[config.mk]
export PLATFORM = ihp-sg13g2
export DESIGN_NAME = stream_config_decoder
export DESIGN_NICKNAME = d
export VERILOG_FILES = /design/src/rtl/stream_config_decoder.sv
export SDC_FILE = /design/constraint.sdc
export NUM_CORES = 1
export LEC_CHECK = 0
export CAP_MARGIN = 10
export CORE_ASPECT_RATIO = 0.5
export CORE_MARGIN = 22
export CORE_UTILIZATION = 45
export CTS_CLUSTER_SIZE = 7
export DETAILED_ROUTE_END_ITERATION = 7
export DONT_BUFFER_PORTS = 1
export PLACE_DENSITY = 0.71
export SYNTH_ARGS = -nofsm -noshare
export SYNTH_HDL_FRONTEND = slang
export SYNTH_SLANG_ARGS = --single-unit
export TNS_END_PERCENT = 5
[constraint.sdc]
create_clock -name clk -period 4.9 [get_ports clk]
set_clock_uncertainty 0.1 [all_clocks]
set_input_delay 0.735 -clock clk [delete_from_list [all_inputs] [get_ports clk]]
set_output_delay 0.735 -clock clk [all_outputs]
set_load 0.02 [all_outputs]
[src/rtl/stream_config_decoder.sv]
// stream_config_decoder
//
// Slave end of the config write bus. Register writes at BASE_ADDR update a
// staged tuple {in_select, out_select, data_type}. A COMMIT write pushes the
// staged tuple into a small FIFO. The FIFO head is presented on three
// independent ready/valid channels. The head is popped once every channel
// has taken it.
//
// Register map (byte offsets from BASE_ADDR):
//   0x00 IN_SEL, 0x08 OUT_SEL, 0x10 DATA_TYPE, 0x18 COMMIT, 0x20 CLEAR
//
// Ports:
//   clk, rst                  clock, asynchronous active-high reset
//   conf_addr/data/valid      config write bus, no backpressure
//   stream_conf_in_select_*   in_select channel (data, valid out; ready in)
//   stream_conf_out_select_*  out_select channel
//   stream_conf_data_type_*   data_type channel
//   pending                   number of tuples in the FIFO
//   overflow                  sticky, a commit was dropped
//   range_err                 sticky, a select write was >= NUM_SELECT
//   drop_count                dropped commits, saturating
module stream_config_decoder #(
  parameter int unsigned NUM_SELECT  = 4,  // must be >= 2
  parameter int unsigned BASE_ADDR   = 0,
  parameter int unsigned QUEUE_DEPTH = 4,  // power of two, >= 2
  parameter int unsigned ADDR_BITS   = 32,
  parameter int unsigned DATA_BITS   = 32,
  parameter int unsigned TYPE_BITS   = 4,
  localparam int unsigned SEL_W      = $clog2(NUM_SELECT),
  localparam int unsigned CNT_W      = $clog2(QUEUE_DEPTH + 1)
) (
  input  logic                 clk,
  input  logic                 rst,

  input  logic [ADDR_BITS-1:0] conf_addr,
  input  logic [DATA_BITS-1:0] conf_data,
  input  logic                 conf_valid,

  output logic [SEL_W-1:0]     stream_conf_in_select_data,
  output logic                 stream_conf_in_select_valid,
  input  logic                 stream_conf_in_select_ready,

  output logic [SEL_W-1:0]     stream_conf_out_select_data,
  output logic                 stream_conf_out_select_valid,
  input  logic                 stream_conf_out_select_ready,

  output logic [TYPE_BITS-1:0] stream_conf_data_type_data,
  output logic                 stream_conf_data_type_valid,
  input  logic                 stream_conf_data_type_ready,

  output logic [CNT_W-1:0]     pending,
  output logic                 overflow,
  output logic                 range_err,
  output logic [31:0]          drop_count
);

  localparam int unsigned PTR_W = $clog2(QUEUE_DEPTH);

  localparam logic [ADDR_BITS-1:0] OFF_IN_SEL    = ADDR_BITS'(32'h00);
  localparam logic [ADDR_BITS-1:0] OFF_OUT_SEL   = ADDR_BITS'(32'h08);
  localparam logic [ADDR_BITS-1:0] OFF_DATA_TYPE = ADDR_BITS'(32'h10);
  localparam logic [ADDR_BITS-1:0] OFF_COMMIT    = ADDR_BITS'(32'h18);
  localparam logic [ADDR_BITS-1:0] OFF_CLEAR     = ADDR_BITS'(32'h20);

  // Staged fields
  logic [SEL_W-1:0]     in_sel_q, in_sel_d;
  logic [SEL_W-1:0]     out_sel_q, out_sel_d;
  logic [TYPE_BITS-1:0] dtype_q, dtype_d;

  // Status
  logic                 overflow_q, overflow_d;
  logic                 range_err_q, range_err_d;
  logic [31:0]          drop_count_q, drop_count_d;

  // FIFO storage and pointers
  logic [SEL_W-1:0]     in_mem_q    [QUEUE_DEPTH];
  logic [SEL_W-1:0]     out_mem_q   [QUEUE_DEPTH];
  logic [TYPE_BITS-1:0] dtype_mem_q [QUEUE_DEPTH];
  logic [PTR_W-1:0]     wr_ptr_q, wr_ptr_d;
  logic [PTR_W-1:0]     rd_ptr_q, rd_ptr_d;
  logic [CNT_W-1:0]     count_q, count_d;

  // Per-channel "head already accepted" bits: [0] in, [1] out, [2] type
  logic [2:0]           taken_q, taken_d;

  // Decode
  logic [ADDR_BITS-1:0] offset;
  logic                 wr_in_sel, wr_out_sel, wr_dtype, wr_commit, wr_clear;
  logic                 sel_in_range;

  // FIFO control
  logic                 empty, full, push, pop, drop;
  logic [2:0]           valid_vec, ready_vec, hs_vec;

  // Wrapping subtraction: addresses below BASE_ADDR land far above 0x20.
  assign offset       = conf_addr - ADDR_BITS'(BASE_ADDR);
  assign wr_in_sel    = conf_valid && (offset == OFF_IN_SEL);
  assign wr_out_sel   = conf_valid && (offset == OFF_OUT_SEL);
  assign wr_dtype     = conf_valid && (offset == OFF_DATA_TYPE);
  assign wr_commit    = conf_valid && (offset == OFF_COMMIT);
  assign wr_clear     = conf_valid && (offset == OFF_CLEAR);
  assign sel_in_range = conf_data < DATA_BITS'(NUM_SELECT);

  assign empty     = (count_q == '0);
  assign full      = (count_q == CNT_W'(QUEUE_DEPTH));
  // valid is purely registered state; it never looks at ready.
  assign valid_vec = {3{!empty}} & ~taken_q;
  assign ready_vec = {stream_conf_data_type_ready,
                      stream_conf_out_select_ready,
                      stream_conf_in_select_ready};
  assign hs_vec    = valid_vec & ready_vec;
  // Pop once every channel has taken the head, including handshakes this cycle.
  assign pop       = !empty && (&(taken_q | hs_vec));
  // A full FIFO still accepts a commit when the head leaves on the same edge.
  assign push      = wr_commit && (!full || pop);
  assign drop      = wr_commit && !push;

  always_comb begin
    in_sel_d     = in_sel_q;
    out_sel_d    = out_sel_q;
    dtype_d      = dtype_q;
    overflow_d   = overflow_q;
    range_err_d  = range_err_q;
    drop_count_d = drop_count_q;

    if (wr_in_sel) begin
      if (sel_in_range) in_sel_d = conf_data[SEL_W-1:0];
      else              range_err_d = 1'b1;
    end
    if (wr_out_sel) begin
      if (sel_in_range) out_sel_d = conf_data[SEL_W-1:0];
      else              range_err_d = 1'b1;
    end
    if (wr_dtype) begin
      dtype_d = conf_data[TYPE_BITS-1:0];
    end
    if (drop) begin
      overflow_d = 1'b1;
      if (drop_count_q != '1) drop_count_d = drop_count_q + 32'd1;
    end
    if (wr_clear) begin
      overflow_d   = 1'b0;
      range_err_d  = 1'b0;
      drop_count_d = '0;
    end
  end

  always_comb begin
    wr_ptr_d = wr_ptr_q;
    rd_ptr_d = rd_ptr_q;
    taken_d  = taken_q | hs_vec;
    if (push) wr_ptr_d = wr_ptr_q + PTR_W'(1);
    if (pop) begin
      rd_ptr_d = rd_ptr_q + PTR_W'(1);
      taken_d  = '0;
    end
    count_d = count_q + CNT_W'(push) - CNT_W'(pop);
  end

  always_ff @(posedge clk or posedge rst) begin
    if (rst) begin
      in_sel_q     <= '0;
      out_sel_q    <= '0;
      dtype_q      <= '0;
      overflow_q   <= 1'b0;
      range_err_q  <= 1'b0;
      drop_count_q <= '0;
      wr_ptr_q     <= '0;
      rd_ptr_q     <= '0;
      count_q      <= '0;
      taken_q      <= '0;
    end else begin
      in_sel_q     <= in_sel_d;
      out_sel_q    <= out_sel_d;
      dtype_q      <= dtype_d;
      overflow_q   <= overflow_d;
      range_err_q  <= range_err_d;
      drop_count_q <= drop_count_d;
      wr_ptr_q     <= wr_ptr_d;
      rd_ptr_q     <= rd_ptr_d;
      count_q      <= count_d;
      taken_q      <= taken_d;
    end
  end

  always_ff @(posedge clk or posedge rst) begin
    if (rst) begin
      for (int i = 0; i < QUEUE_DEPTH; i++) begin
        in_mem_q[i]    <= '0;
        out_mem_q[i]   <= '0;
        dtype_mem_q[i] <= '0;
      end
    end else if (push) begin
      in_mem_q[wr_ptr_q]    <= in_sel_q;
      out_mem_q[wr_ptr_q]   <= out_sel_q;
      dtype_mem_q[wr_ptr_q] <= dtype_q;
    end
  end

  assign stream_conf_in_select_data   = in_mem_q[rd_ptr_q];
  assign stream_conf_out_select_data  = out_mem_q[rd_ptr_q];
  assign stream_conf_data_type_data   = dtype_mem_q[rd_ptr_q];
  assign stream_conf_in_select_valid  = valid_vec[0];
  assign stream_conf_out_select_valid = valid_vec[1];
  assign stream_conf_data_type_valid  = valid_vec[2];

  assign pending    = count_q;
  assign overflow   = overflow_q;
  assign range_err  = range_err_q;
  assign drop_count = drop_count_q;

endmodule
## Word-level counts from Yosys, hierarchy flattened

Cells that the tools add are included.

- $lt $le $gt $ge: 4
- Reductions and logical operators: 21
- Add/subtract/negate cells: 5
- Equal/unequal tests: 6
- Multiplexer cells: 27
- Bitwise logic cells: 6

Operators with widths:

| cell | count |
|---|---|
| $mux W32 | 3 |
| $eq A32 B5 Y1 const B | 2 |
| $add A32 B1 Y32 const B | 1 |
| $eq A32 B4 Y1 const B | 1 |
| $eq A32 B6 Y1 const B | 1 |
| $logic_not A32 Y1 | 1 |
| $lt A32 B3 Y1 const B | 1 |
| $ne A32 B32 Y1 const B | 1 |
| $bwmux W16 | 1 |
| $bwmux W8 | 2 |
| $mux W4 | 3 |
| $mux W2 | 5 |
| $logic_and A1 B1 Y1 | 9 |
| $bmux W2 S2 | 2 |
| $bmux W4 S2 | 1 |
| $demux W4 S2 | 1 |
| $mux W1 | 7 |
| $and A3 B3 Y3 | 2 |
| $ge A3 B3 Y1 const B | 2 |
| $not A2 Y3 | 2 |
| $reduce_and A2 Y1 | 3 |
| $add A2 B1 Y2 const B | 2 |
| $demux W2 S2 | 1 |
| $reduce_bool A2 Y1 | 2 |
| 11 further kinds | 13 |

- Logic and storage cells: 91
- Register bits after elaboration: 84
- Bits of input ports: 70
- Output and inout port bits: 48

## Logic depth before layout (Yosys ltp)

Gate-level depths: netlist of run 1.

- Depth in word-level cells: 13
- Mapped depth: 10
- Depth with buffers taken out: 6

## Least setup slack after synthesis of run 1

OpenSTA, ideal clock, no wires.

- Path kind: input to register
- Start point: in conf_addr[28]
- End point: reg dtype_mem_q[4] (netlist name)
- Slack: 2836 ps
- Arrival time: 1842 ps
- Data required time: 4678 ps
- Cell stages on the path: 9
- Buffers on the path: 3
- Path through: nor4_2 > and4_1 > buf_2 > nand4_1 > buf_2 > nor2_2 > and3_1 > buf_4 > mux2_1

- Longest elaborated chain between the ends: 3

RTL lines:

| what | RTL line | RTL |
|---|---|---|
| from (decl) | 35 | `input logic [ADDR_BITS-1:0] conf_addr,` |
| $eq A32 B5 Y1 | 100 | `assign wr_commit = conf_valid && (offset == OFF_COMMIT);` |
| $logic_and A1 B1 Y1 | 100 |  |
| $logic_and A1 B1 Y1 | 115 | `assign push = wr_commit && (!full \|\| pop);` |
| to (signal, indexed assignment) | 196 | `dtype_mem_q[wr_ptr_q] <= dtype_q;` |
| to (decl) | 78 | `logic [TYPE_BITS-1:0] dtype_mem_q [QUEUE_DEPTH];` |

Every way passes these cells.
A chain may end at the register's enable or synchronous reset.

## Final worst setup path of run 1

- Start point: in conf_addr[20]
- End point: reg in_mem_q[6] (netlist name)

- Longest elaborated chain between the ends: 3

RTL lines:

| what | RTL line | RTL |
|---|---|---|
| $eq A32 B5 Y1 | 100 |  |
| $logic_and A1 B1 Y1 | 100 |  |
| $logic_and A1 B1 Y1 | 115 |  |
| to (signal, indexed assignment) | 194 | `in_mem_q[wr_ptr_q] <= in_sel_q;` |
| to (decl) | 76 | `logic [SEL_W-1:0] in_mem_q [QUEUE_DEPTH];` |

Every way passes these cells.

==> results of run 1 <==
[registers in the layout, indices dropped and copies added (netlist names), 2 cells and up]
| name | flops |
|---|---|
| dtype_mem_q | 16 |
| dtype_q | 4 |
| out_mem_q | 8 |
| out_sel_q | 2 |
| pending | 3 |
| in_mem_q | 8 |
| wr_ptr_q | 2 |
| drop_count | 32 |
| taken_q | 3 |
| in_sel_q | 2 |
| rd_ptr_q | 2 |
[per-layer routing]
metal	vias to the layer above	GRT usage
Metal5	-	0
Metal3	42	0.101
Metal4	0	0
Metal1	1728	-
Metal2	1620	0.173
[worst max-delay path by stage]
| stage | end | cells after the start |
|---|---|---|
| 5_1_grt | in_mem_q[7] | 5 |
| 2_1_floorplan | drop_count[0] | 1 |
| 6_report | in_mem_q[6] | 5 |
| 4_1_cts | in_mem_q[6] | 5 |
| 3_3_place_gp | dtype_mem_q[12] | 5 |
| 3_5_place_dp | in_mem_q[6] | 5 |
[power by group]
| part | internal [W] | total, W | switching, W |
|---|---|---|---|
| clock | 0.000495 | 0.000717 | 0.000221 |
| sequential | 0.000908 | 0.000909 | 0.00000000377 |
| combinational | 0.00000349 | 0.0000147 | 0.0000112 |
[logic make-up after synthesis]
group           after synthesis  share of synthesized area
xor+xnor                      6                     0.0106
mux                          49                      0.128
buf+inv                      50                     0.0554
flops                        84                      0.500
compound gates               65                     0.0789
simple gates                189                      0.227
[critical path: stages]
cell            delay [ps]
sg13g2_or4_1           220
sg13g2_nor4_1          170
sg13g2_nand4_1         360
sg13g2_nor4_1          850
sg13g2_mux2_1          320
[cells in the mapped netlist (8+ instances only)]
master,number
sg13g2_nand3_1,27
sg13g2_o21ai_1,17
sg13g2_a21o_1,10
sg13g2_and2_1,10
sg13g2_dfrbpq_1,84
sg13g2_nand2_1,34
sg13g2_or2_1,11
sg13g2_nand2b_1,10
sg13g2_inv_1,23
sg13g2_mux2_1,41
sg13g2_nor4_1,14
sg13g2_nor2_1,22
sg13g2_nand4_1,19
sg13g2_mux4_1,8
sg13g2_a22oi_1,13
sg13g2_buf_2,10
sg13g2_a21oi_1,25
[cell type report]
type	count	area [um2]
fillers	993	9150
clock buffers	17	749
clock inverters	12	65.3
inverters	23	125
flip-flops and latches	84	4120
multi-input cells	309	3650
repair buffers	27	196
[stage by stage]
| step | hold slack, ps | instance area (um2) |
|---|---|---|
| global placement | 186 | 8090 |
| finish | 203 | 8910 |
| global route | 225 | 8910 |
| CTS | 203 | 8910 |
| detailed placement | 194 | 8090 |
| floorplan | 173 | 8220 |
[cells in the final DEF, fill, tap and decap left out, types with 11 or more instances in the layout]
cell type and n:
sg13g2_nor2_1 22, sg13g2_buf_1 27, sg13g2_nand2_1 34, sg13g2_dfrbpq_1 84
sg13g2_nand3_1 27, sg13g2_inv_1 35, sg13g2_mux2_1 41, sg13g2_nor4_1 14
sg13g2_o21ai_1 17, sg13g2_a21oi_1 25, sg13g2_buf_16 16, sg13g2_nand4_1 19
sg13g2_a22oi_1 13, sg13g2_or2_1 11
==> impl_results.html, run 1 <==
<table>
<tr><th>Metric</th><th>Value</th></tr>
<tr><th colspan="2">Yosys</th></tr>
<tr><td>Number of storage elements in the synthesis netlist</td><td>84</td></tr>
<tr><td>Share of the synthesized area in the top cell type</td><td>0.500</td></tr>
<tr><td>Commonest register cell after synthesis</td><td>sg13g2_dfrbpq_1</td></tr>
<tr><td>Gate count of the mapped netlist</td><td>443</td></tr>
<tr><td>Warnings from Yosys</td><td>1</td></tr>
<tr><td>Sequential fraction of the synthesis area</td><td>0.500</td></tr>
<tr><td>Top cells by area, synth</td><td>sg13g2_dfrbpq_1, sg13g2_mux2_1, sg13g2_mux4_1, sg13g2_nand2_1, sg13g2_nand3_1</td></tr>
<tr><td>Number of nets in the synthesized netlist</td><td>513</td></tr>
<tr><td>Syn Area/Cell</td><td>18.6 um2</td></tr>
<tr><td>Unique masters post-synth</td><td>33</td></tr>
<tr><td>Cell taking the most area after synthesis</td><td>sg13g2_dfrbpq_1</td></tr>
<tr><td>Total standard cell area after synthesis</td><td>0.00822 mm2</td></tr>
<tr><th colspan="2">Global route</th></tr>
<tr><td>Via count of the first global-routing pass</td><td>3390</td></tr>
<tr><td>GRT Residual Overflow</td><td>0</td></tr>
<tr><td>Antenna violations before repair</td><td>0</td></tr>
<tr><td>Wire length of the first global-routing pass</td><td>24.7 mm</td></tr>
<tr><td>Largest net degree at the start of global routing</td><td>17</td></tr>
<tr><td>GRT Util Overall</td><td>0.0664</td></tr>
<tr><th colspan="2">Floorplan</th></tr>
<tr><td>Starting Density</td><td>0.456</td></tr>
<tr><td>Die height</td><td>140 um</td></tr>
<tr><td>Die span in x</td><td>235 um</td></tr>
<tr><td>Area of the core</td><td>0.0181 mm2</td></tr>
<tr><td>Overall die area</td><td>0.0328 mm2</td></tr>
<tr><td>FP Rows</td><td>25</td></tr>
<tr><td>TAP cells</td><td>0</td></tr>
<tr><td>Top-Level Pins</td><td>118</td></tr>
<tr><th colspan="2">Route</th></tr>
<tr><td>Number of vias per cell after detailed routing</td><td>7.18</td></tr>
<tr><td>Number of nets still failing antenna checks after routing</td><td>0</td></tr>
<tr><td>Wirelength per Cell</td><td>34.4 um</td></tr>
<tr><td>Post-detailed-route DRC marker count</td><td>0</td></tr>
<tr><td>Initial drt markers</td><td>150</td></tr>
<tr><td>Max layer used</td><td>Metal4</td></tr>
<tr><td>Wire length after detailed routing</td><td>16.2 mm</td></tr>
<tr><td>Amount of wire on Metal4 after detailed routing</td><td>207 um</td></tr>
<tr><td>First-pass iteration count of the detailed router</td><td>4</td></tr>
<tr><td>Via count</td><td>3390</td></tr>
<tr><td>Metal2 wire length</td><td>9.25 mm</td></tr>
<tr><td>Metal3 routed WL</td><td>6.79 mm</td></tr>
<tr><th colspan="2">Power</th></tr>
<tr><td>Pleak</td><td>626 nW</td></tr>
<tr><td>Total power divided by cell area</td><td>184 mW/mm2</td></tr>
<tr><td>Peak ir drop on the vdd network</td><td>3580 uV</td></tr>
<tr><td>Overall power after layout</td><td>0.00164 W</td></tr>
<tr><th colspan="2">Setup path</th></tr>
<tr><td>Crit path max fanout</td><td>8</td></tr>
<tr><td>Required arrival time at the worst endpoint</td><td>4980 ps</td></tr>
<tr><td>Critical path startpoint</td><td>conf_addr[20]</td></tr>
<tr><td>Worst reg2reg setup slack</td><td>2640 ps</td></tr>
<tr><td>Kind of launch point of the worst setup path</td><td>primary input</td></tr>
<tr><td>Arrival time worst endpoint</td><td>2660 ps</td></tr>
<tr><td>Crit path capture type</td><td>flip-flop</td></tr>
<tr><td>Crit Path Category</td><td>in2reg</td></tr>
<tr><td>Depth of the worst register-to-register path</td><td>8</td></tr>
<tr><td>Critical register-to-register path endpoint</td><td>drop_count[4]</td></tr>
<tr><td>RR Startpoint</td><td>drop_count[7]</td></tr>
<tr><th colspan="2">Finish</th></tr>
<tr><td>P&amp;R area growth vs syn</td><td>8.27%</td></tr>
<tr><td>Final core occ</td><td>0.493</td></tr>
<tr><td>Non-filler instance count after layout</td><td>472</td></tr>
<tr><td>Fraction of layout cells with a size suffix above 1</td><td>0.0572</td></tr>
<tr><td>Antenna diode count</td><td>0</td></tr>
<tr><td>Nets</td><td>532</td></tr>
<tr><th colspan="2">Timing</th></tr>
<tr><td>Final period demand of the worst path</td><td>2580 ps</td></tr>
<tr><td>Setup repair after global routing missed its margin</td><td>false</td></tr>
<tr><td>Achievable clock frequency</td><td>387 MHz</td></tr>
<tr><td>Final worst setup slack</td><td>2320 ps</td></tr>
<tr><td>Total negative setup slack</td><td>0 ps</td></tr>
<tr><td>Ratio of final minimum period to clock period</td><td>0.527</td></tr>
<tr><td>Pins Over Slew Limit</td><td>0</td></tr>
<tr><td>Tightest Pin Transition</td><td>982 ps</td></tr>
<tr><td>Final-report hold violation count</td><td>0</td></tr>
<tr><td>Pins over their fanout limit</td><td>1</td></tr>
<tr><td># setup viols final</td><td>0</td></tr>
<tr><td>Slew HR</td><td>0.608</td></tr>
<tr><th colspan="2">Placement</th></tr>
<tr><td>Setup slack at placement</td><td>2010 ps</td></tr>
<tr><td>Placed cell count</td><td>443</td></tr>
<tr><td>Count of input and output buffers</td><td>0</td></tr>
<tr><td>Routability-driven placement congestion ratio</td><td>0.529</td></tr>
<tr><td>Post-detailed-placement half-perimeter wirelength</td><td>12.9 mm</td></tr>
<tr><th colspan="2">Clocking</th></tr>
<tr><td>CTS root buffer</td><td>sg13g2_buf_8</td></tr>
<tr><td>Clock net sink count</td><td>84</td></tr>
<tr><td>Total CTS buffers</td><td>17</td></tr>
<tr><td>Maximum clock insertion buffer count</td><td>2</td></tr>
<tr><td># hold bufs at CTS</td><td>0</td></tr>
<tr><td>CTS tree</td><td>built</td></tr>
<tr><td>Number of gates resized after cts</td><td>0</td></tr>
<tr><td>Clock insertion delay at the later pin of the skew report</td><td>300 ps</td></tr>
<tr><td>Total number of H-tree levels</td><td>4</td></tr>
<tr><td>Postcts setup bufs</td><td>0</td></tr>
<tr><td>Register clock-pin slew on the reported worst setup and hold paths</td><td>30 ps</td></tr>
<tr><th colspan="2">Min path</th></tr>
<tr><td>Worst hold path depth</td><td>2</td></tr>
<tr><td>Startpoint of the most critical hold path</td><td>taken_q[2]</td></tr>
<tr><td>Worst-case hold path end point</td><td>taken_q[2]</td></tr>
<tr><td>Hold Crit Class</td><td>reg2reg</td></tr>
<tr><th colspan="2">Status</th></tr>
<tr><td>Outcome</td><td>finished with violations</td></tr>
<tr><td>Violations in the final reports</td><td>fanout limit</td></tr>
<tr><th colspan="2">Run</th></tr>
<tr><td>Max_cap viols</td><td>0</td></tr>
</table>
Note: power is estimated with default switching activity, not from simulation.
==> inputs of run 2 (changes only) <==
==> constraint.sdc (replaced) <==
create_clock -name clk -period 2.6 [get_ports clk]
set_clock_uncertainty 0.1 [all_clocks]
set_input_delay 0.39 -clock clk [delete_from_list [all_inputs] [get_ports clk]]
set_output_delay 0.39 -clock clk [all_outputs]
set_load 0.02 [all_outputs]
==> run 2 against run 1 <==
  * The run still ends with fanout limit unresolved
  * Design area grew 0.45%
  * Largest cell class unchanged
  * Power grew 89%
  * Register-to-register slack lost 2100 ps
  * Final cell count grew 1.1%
  * Highest routed layer unchanged
  * Worst setup slack lost 1700 ps
  * Global-route usage grew 0.12 points
  * Sequential share of layout area shrank 0.21 points
  * Via count grew 0.12%
  * Count of clock-buffer cells in the layout is the same
  * Flip-flop and latch count is the same
  * Non-clock buffer count grew 5
==> impl_results.html, run 2 (synthesis gave the netlist of run 1 again) <==
<table>
<tr><th>Metric</th><th>Value</th></tr>
<tr><th colspan="2">Power</th></tr>
<tr><td>Peak ir drop on the vdd network</td><td>2730 uV</td></tr>
<tr><td>Pleak</td><td>623 nW</td></tr>
<tr><td>Overall power after layout</td><td>0.00310 W</td></tr>
<tr><td>Total power divided by cell area</td><td>346 mW/mm2</td></tr>
<tr><th colspan="2">Route</th></tr>
<tr><td>Number of vias per cell after detailed routing</td><td>7.12</td></tr>
<tr><td>First-pass iteration count of the detailed router</td><td>4</td></tr>
<tr><td>Number of nets still failing antenna checks after routing</td><td>0</td></tr>
<tr><td>Initial drt markers</td><td>232</td></tr>
<tr><td>Wirelength per Cell</td><td>34.1 um</td></tr>
<tr><td>Wire length after detailed routing</td><td>16.3 mm</td></tr>
<tr><td>Via count</td><td>3394</td></tr>
<tr><td>Post-detailed-route DRC marker count</td><td>0</td></tr>
<tr><th colspan="2">Clocking</th></tr>
<tr><td>Postcts setup bufs</td><td>0</td></tr>
<tr><td>Number of gates resized after cts</td><td>0</td></tr>
<tr><td>Total number of H-tree levels</td><td>4</td></tr>
<tr><td># hold bufs at CTS</td><td>0</td></tr>
<tr><td>Maximum clock insertion buffer count</td><td>2</td></tr>
<tr><td>Register clock-pin slew on the reported worst setup and hold paths</td><td>30 ps</td></tr>
<tr><td>CTS root buffer</td><td>sg13g2_buf_8</td></tr>
<tr><td>Total CTS buffers</td><td>17</td></tr>
<tr><td>Clock net sink count</td><td>84</td></tr>
<tr><td>Clock insertion delay at the later pin of the skew report</td><td>300 ps</td></tr>
<tr><td>CTS tree</td><td>built</td></tr>
<tr><th colspan="2">Setup path</th></tr>
<tr><td>Slowest stage cell, crit path</td><td>sg13g2_dfrbpq_1</td></tr>
<tr><td>Crit path capture type</td><td>flip-flop</td></tr>
<tr><td>Arrival time worst endpoint</td><td>2090 ps</td></tr>
<tr><td>Ordered list of cells on the worst path</td><td>nand4_1 -&gt; buf_1 -&gt; nor4_2 -&gt; nand4_1 -&gt; nand3_1 -&gt; nand2_2 -&gt; buf_1 -&gt; a22oi_1</td></tr>
<tr><td>Crit path max fanout</td><td>8</td></tr>
<tr><td>Crit Path Category</td><td>reg2reg</td></tr>
<tr><td>Kind of launch point of the worst setup path</td><td>flip-flop</td></tr>
<tr><td>Cell family with the largest share of critical-path delay</td><td>simple AND/OR/NAND/NOR gates</td></tr>
<tr><td>Buffer and inverter count on the worst path</td><td>2</td></tr>
<tr><td>Required arrival time at the worst endpoint</td><td>2660 ps</td></tr>
<tr><td>Highest cell delay on the worst timing path</td><td>320 ps</td></tr>
<tr><th colspan="2">Floorplan</th></tr>
<tr><td>Starting Density</td><td>0.456</td></tr>
<tr><td>Die span in x</td><td>235 um</td></tr>
<tr><td>FP Rows</td><td>25</td></tr>
<tr><td>Top-Level Pins</td><td>118</td></tr>
<tr><td>Overall die area</td><td>0.0328 mm2</td></tr>
<tr><td>Area of the core</td><td>0.0181 mm2</td></tr>
<tr><td>Die height</td><td>140 um</td></tr>
<tr><td>TAP cells</td><td>0</td></tr>
<tr><th colspan="2">Placement</th></tr>
<tr><td>Count of input and output buffers</td><td>0</td></tr>
<tr><td>Routability-driven placement congestion ratio</td><td>0.530</td></tr>
<tr><td>Placed cell count</td><td>448</td></tr>
<tr><td>Post-detailed-placement half-perimeter wirelength</td><td>12.9 mm</td></tr>
<tr><th colspan="2">Finish</th></tr>
<tr><td>Flip-flop count of the largest register after layout</td><td>32</td></tr>
<tr><td>P&amp;R area growth vs syn</td><td>8.76%</td></tr>
<tr><td>Antenna diode count</td><td>0</td></tr>
<tr><td>Nets</td><td>537</td></tr>
<tr><td>Most frequent cells in the layout</td><td>sg13g2_dfrbpq_1, sg13g2_mux2_1, sg13g2_inv_1, sg13g2_nand2_1, sg13g2_buf_1</td></tr>
<tr><td>Fraction of layout cells with a size suffix above 1</td><td>0.0608</td></tr>
<tr><td>Non-filler instance count after layout</td><td>477</td></tr>
<tr><td>Most common cell after layout, fill and taps aside</td><td>sg13g2_dfrbpq_1</td></tr>
<tr><th colspan="2">Timing</th></tr>
<tr><td>Final period demand of the worst path</td><td>2030 ps</td></tr>
<tr><td>Slew HR</td><td>0.848</td></tr>
<tr><td>Total negative setup slack</td><td>0 ps</td></tr>
<tr><td>Pins over their fanout limit</td><td>1</td></tr>
<tr><td>Ratio of final minimum period to clock period</td><td>0.782</td></tr>
<tr><td>Pins Over Slew Limit</td><td>0</td></tr>
<tr><td>Final-report hold violation count</td><td>0</td></tr>
<tr><td>Achievable clock frequency</td><td>492 MHz</td></tr>
<tr><td>Tightest Pin Transition</td><td>381 ps</td></tr>
<tr><td>Setup repair after global routing missed its margin</td><td>false</td></tr>
<tr><td># setup viols final</td><td>0</td></tr>
<tr><th colspan="2">Global route</th></tr>
<tr><td>GRT Util Overall</td><td>0.0676</td></tr>
<tr><td>Wire length of the first global-routing pass</td><td>25.1 mm</td></tr>
<tr><td>Via count of the first global-routing pass</td><td>3477</td></tr>
<tr><td>GRT Residual Overflow</td><td>0</td></tr>
<tr><td>Antenna violations before repair</td><td>0</td></tr>
<tr><td>Largest net degree at the start of global routing</td><td>17</td></tr>
<tr><th colspan="2">Run</th></tr>
<tr><td>Max_cap viols</td><td>0</td></tr>
<tr><th colspan="2">Min path</th></tr>
<tr><td>Hold Crit Class</td><td>in2reg</td></tr>
<tr><th colspan="2">Status</th></tr>
<tr><td>Violations in the final reports</td><td>fanout limit</td></tr>
<tr><td>Outcome</td><td>finished with violations</td></tr>
</table>
-- run 2: path summary, 6_finish.rpt --
kind                                             start             end  slack [ps]  cells after the start
max in group asynchronous                          rst   drop_count[2]        1470                      4
min in group asynchronous                          rst     in_mem_q[3]         240                      1
max reg2reg                              drop_count[7]  drop_count[19]         570                      8
min reg2reg                                rd_ptr_q[1]     rd_ptr_q[1]         180                      1
min                        stream_conf_data_type_ready      taken_q[2]         110                      2
max                                      drop_count[7]  drop_count[19]         570                      8
-- run 2: report_power, final --
part / total, W / internal (W) / switching, W
sequential: 0.00171 / 0.00171 / 0.00000000721
clock: 0.00136 / 0.000934 / 0.000422
combinational: 0.0000282 / 0.00000712 / 0.0000211
total: 0.00310 / 0.00265 / 0.000443
-- run 2: area by class of cell --
cell class,count,area (um2)
Fill cell,994,9110
Multi-Input combinational cell,309,3650
Sequential cell,84,4120
Timing Repair Buffer,32,236
Clock inverter,12,65.3
Inverter,23,125
Clock buffer,17,749
-- run 2: stage by stage --
stage | util | cell area (um2) | worst slack, ps | hold WS [ps]
finish | 0.495 | 8940 | 567 | 111
floorplan | - | 8220 | 447 | 173
global route | 0.495 | 8940 | 380 | 77.0
global placement | 0.450 | 8130 | 472 | 169
detailed placement | 0.450 | 8130 | 454 | 176
CTS | 0.495 | 8940 | 562 | 102
-- run 2: metal layers --
layer	routed length (um)	global-route usage	part of all wire
Metal2	9160	0.172	0.56
Metal3	6860	0.105	0.42
Metal4	269	0.00108	0.017
Metal5	0	0	0
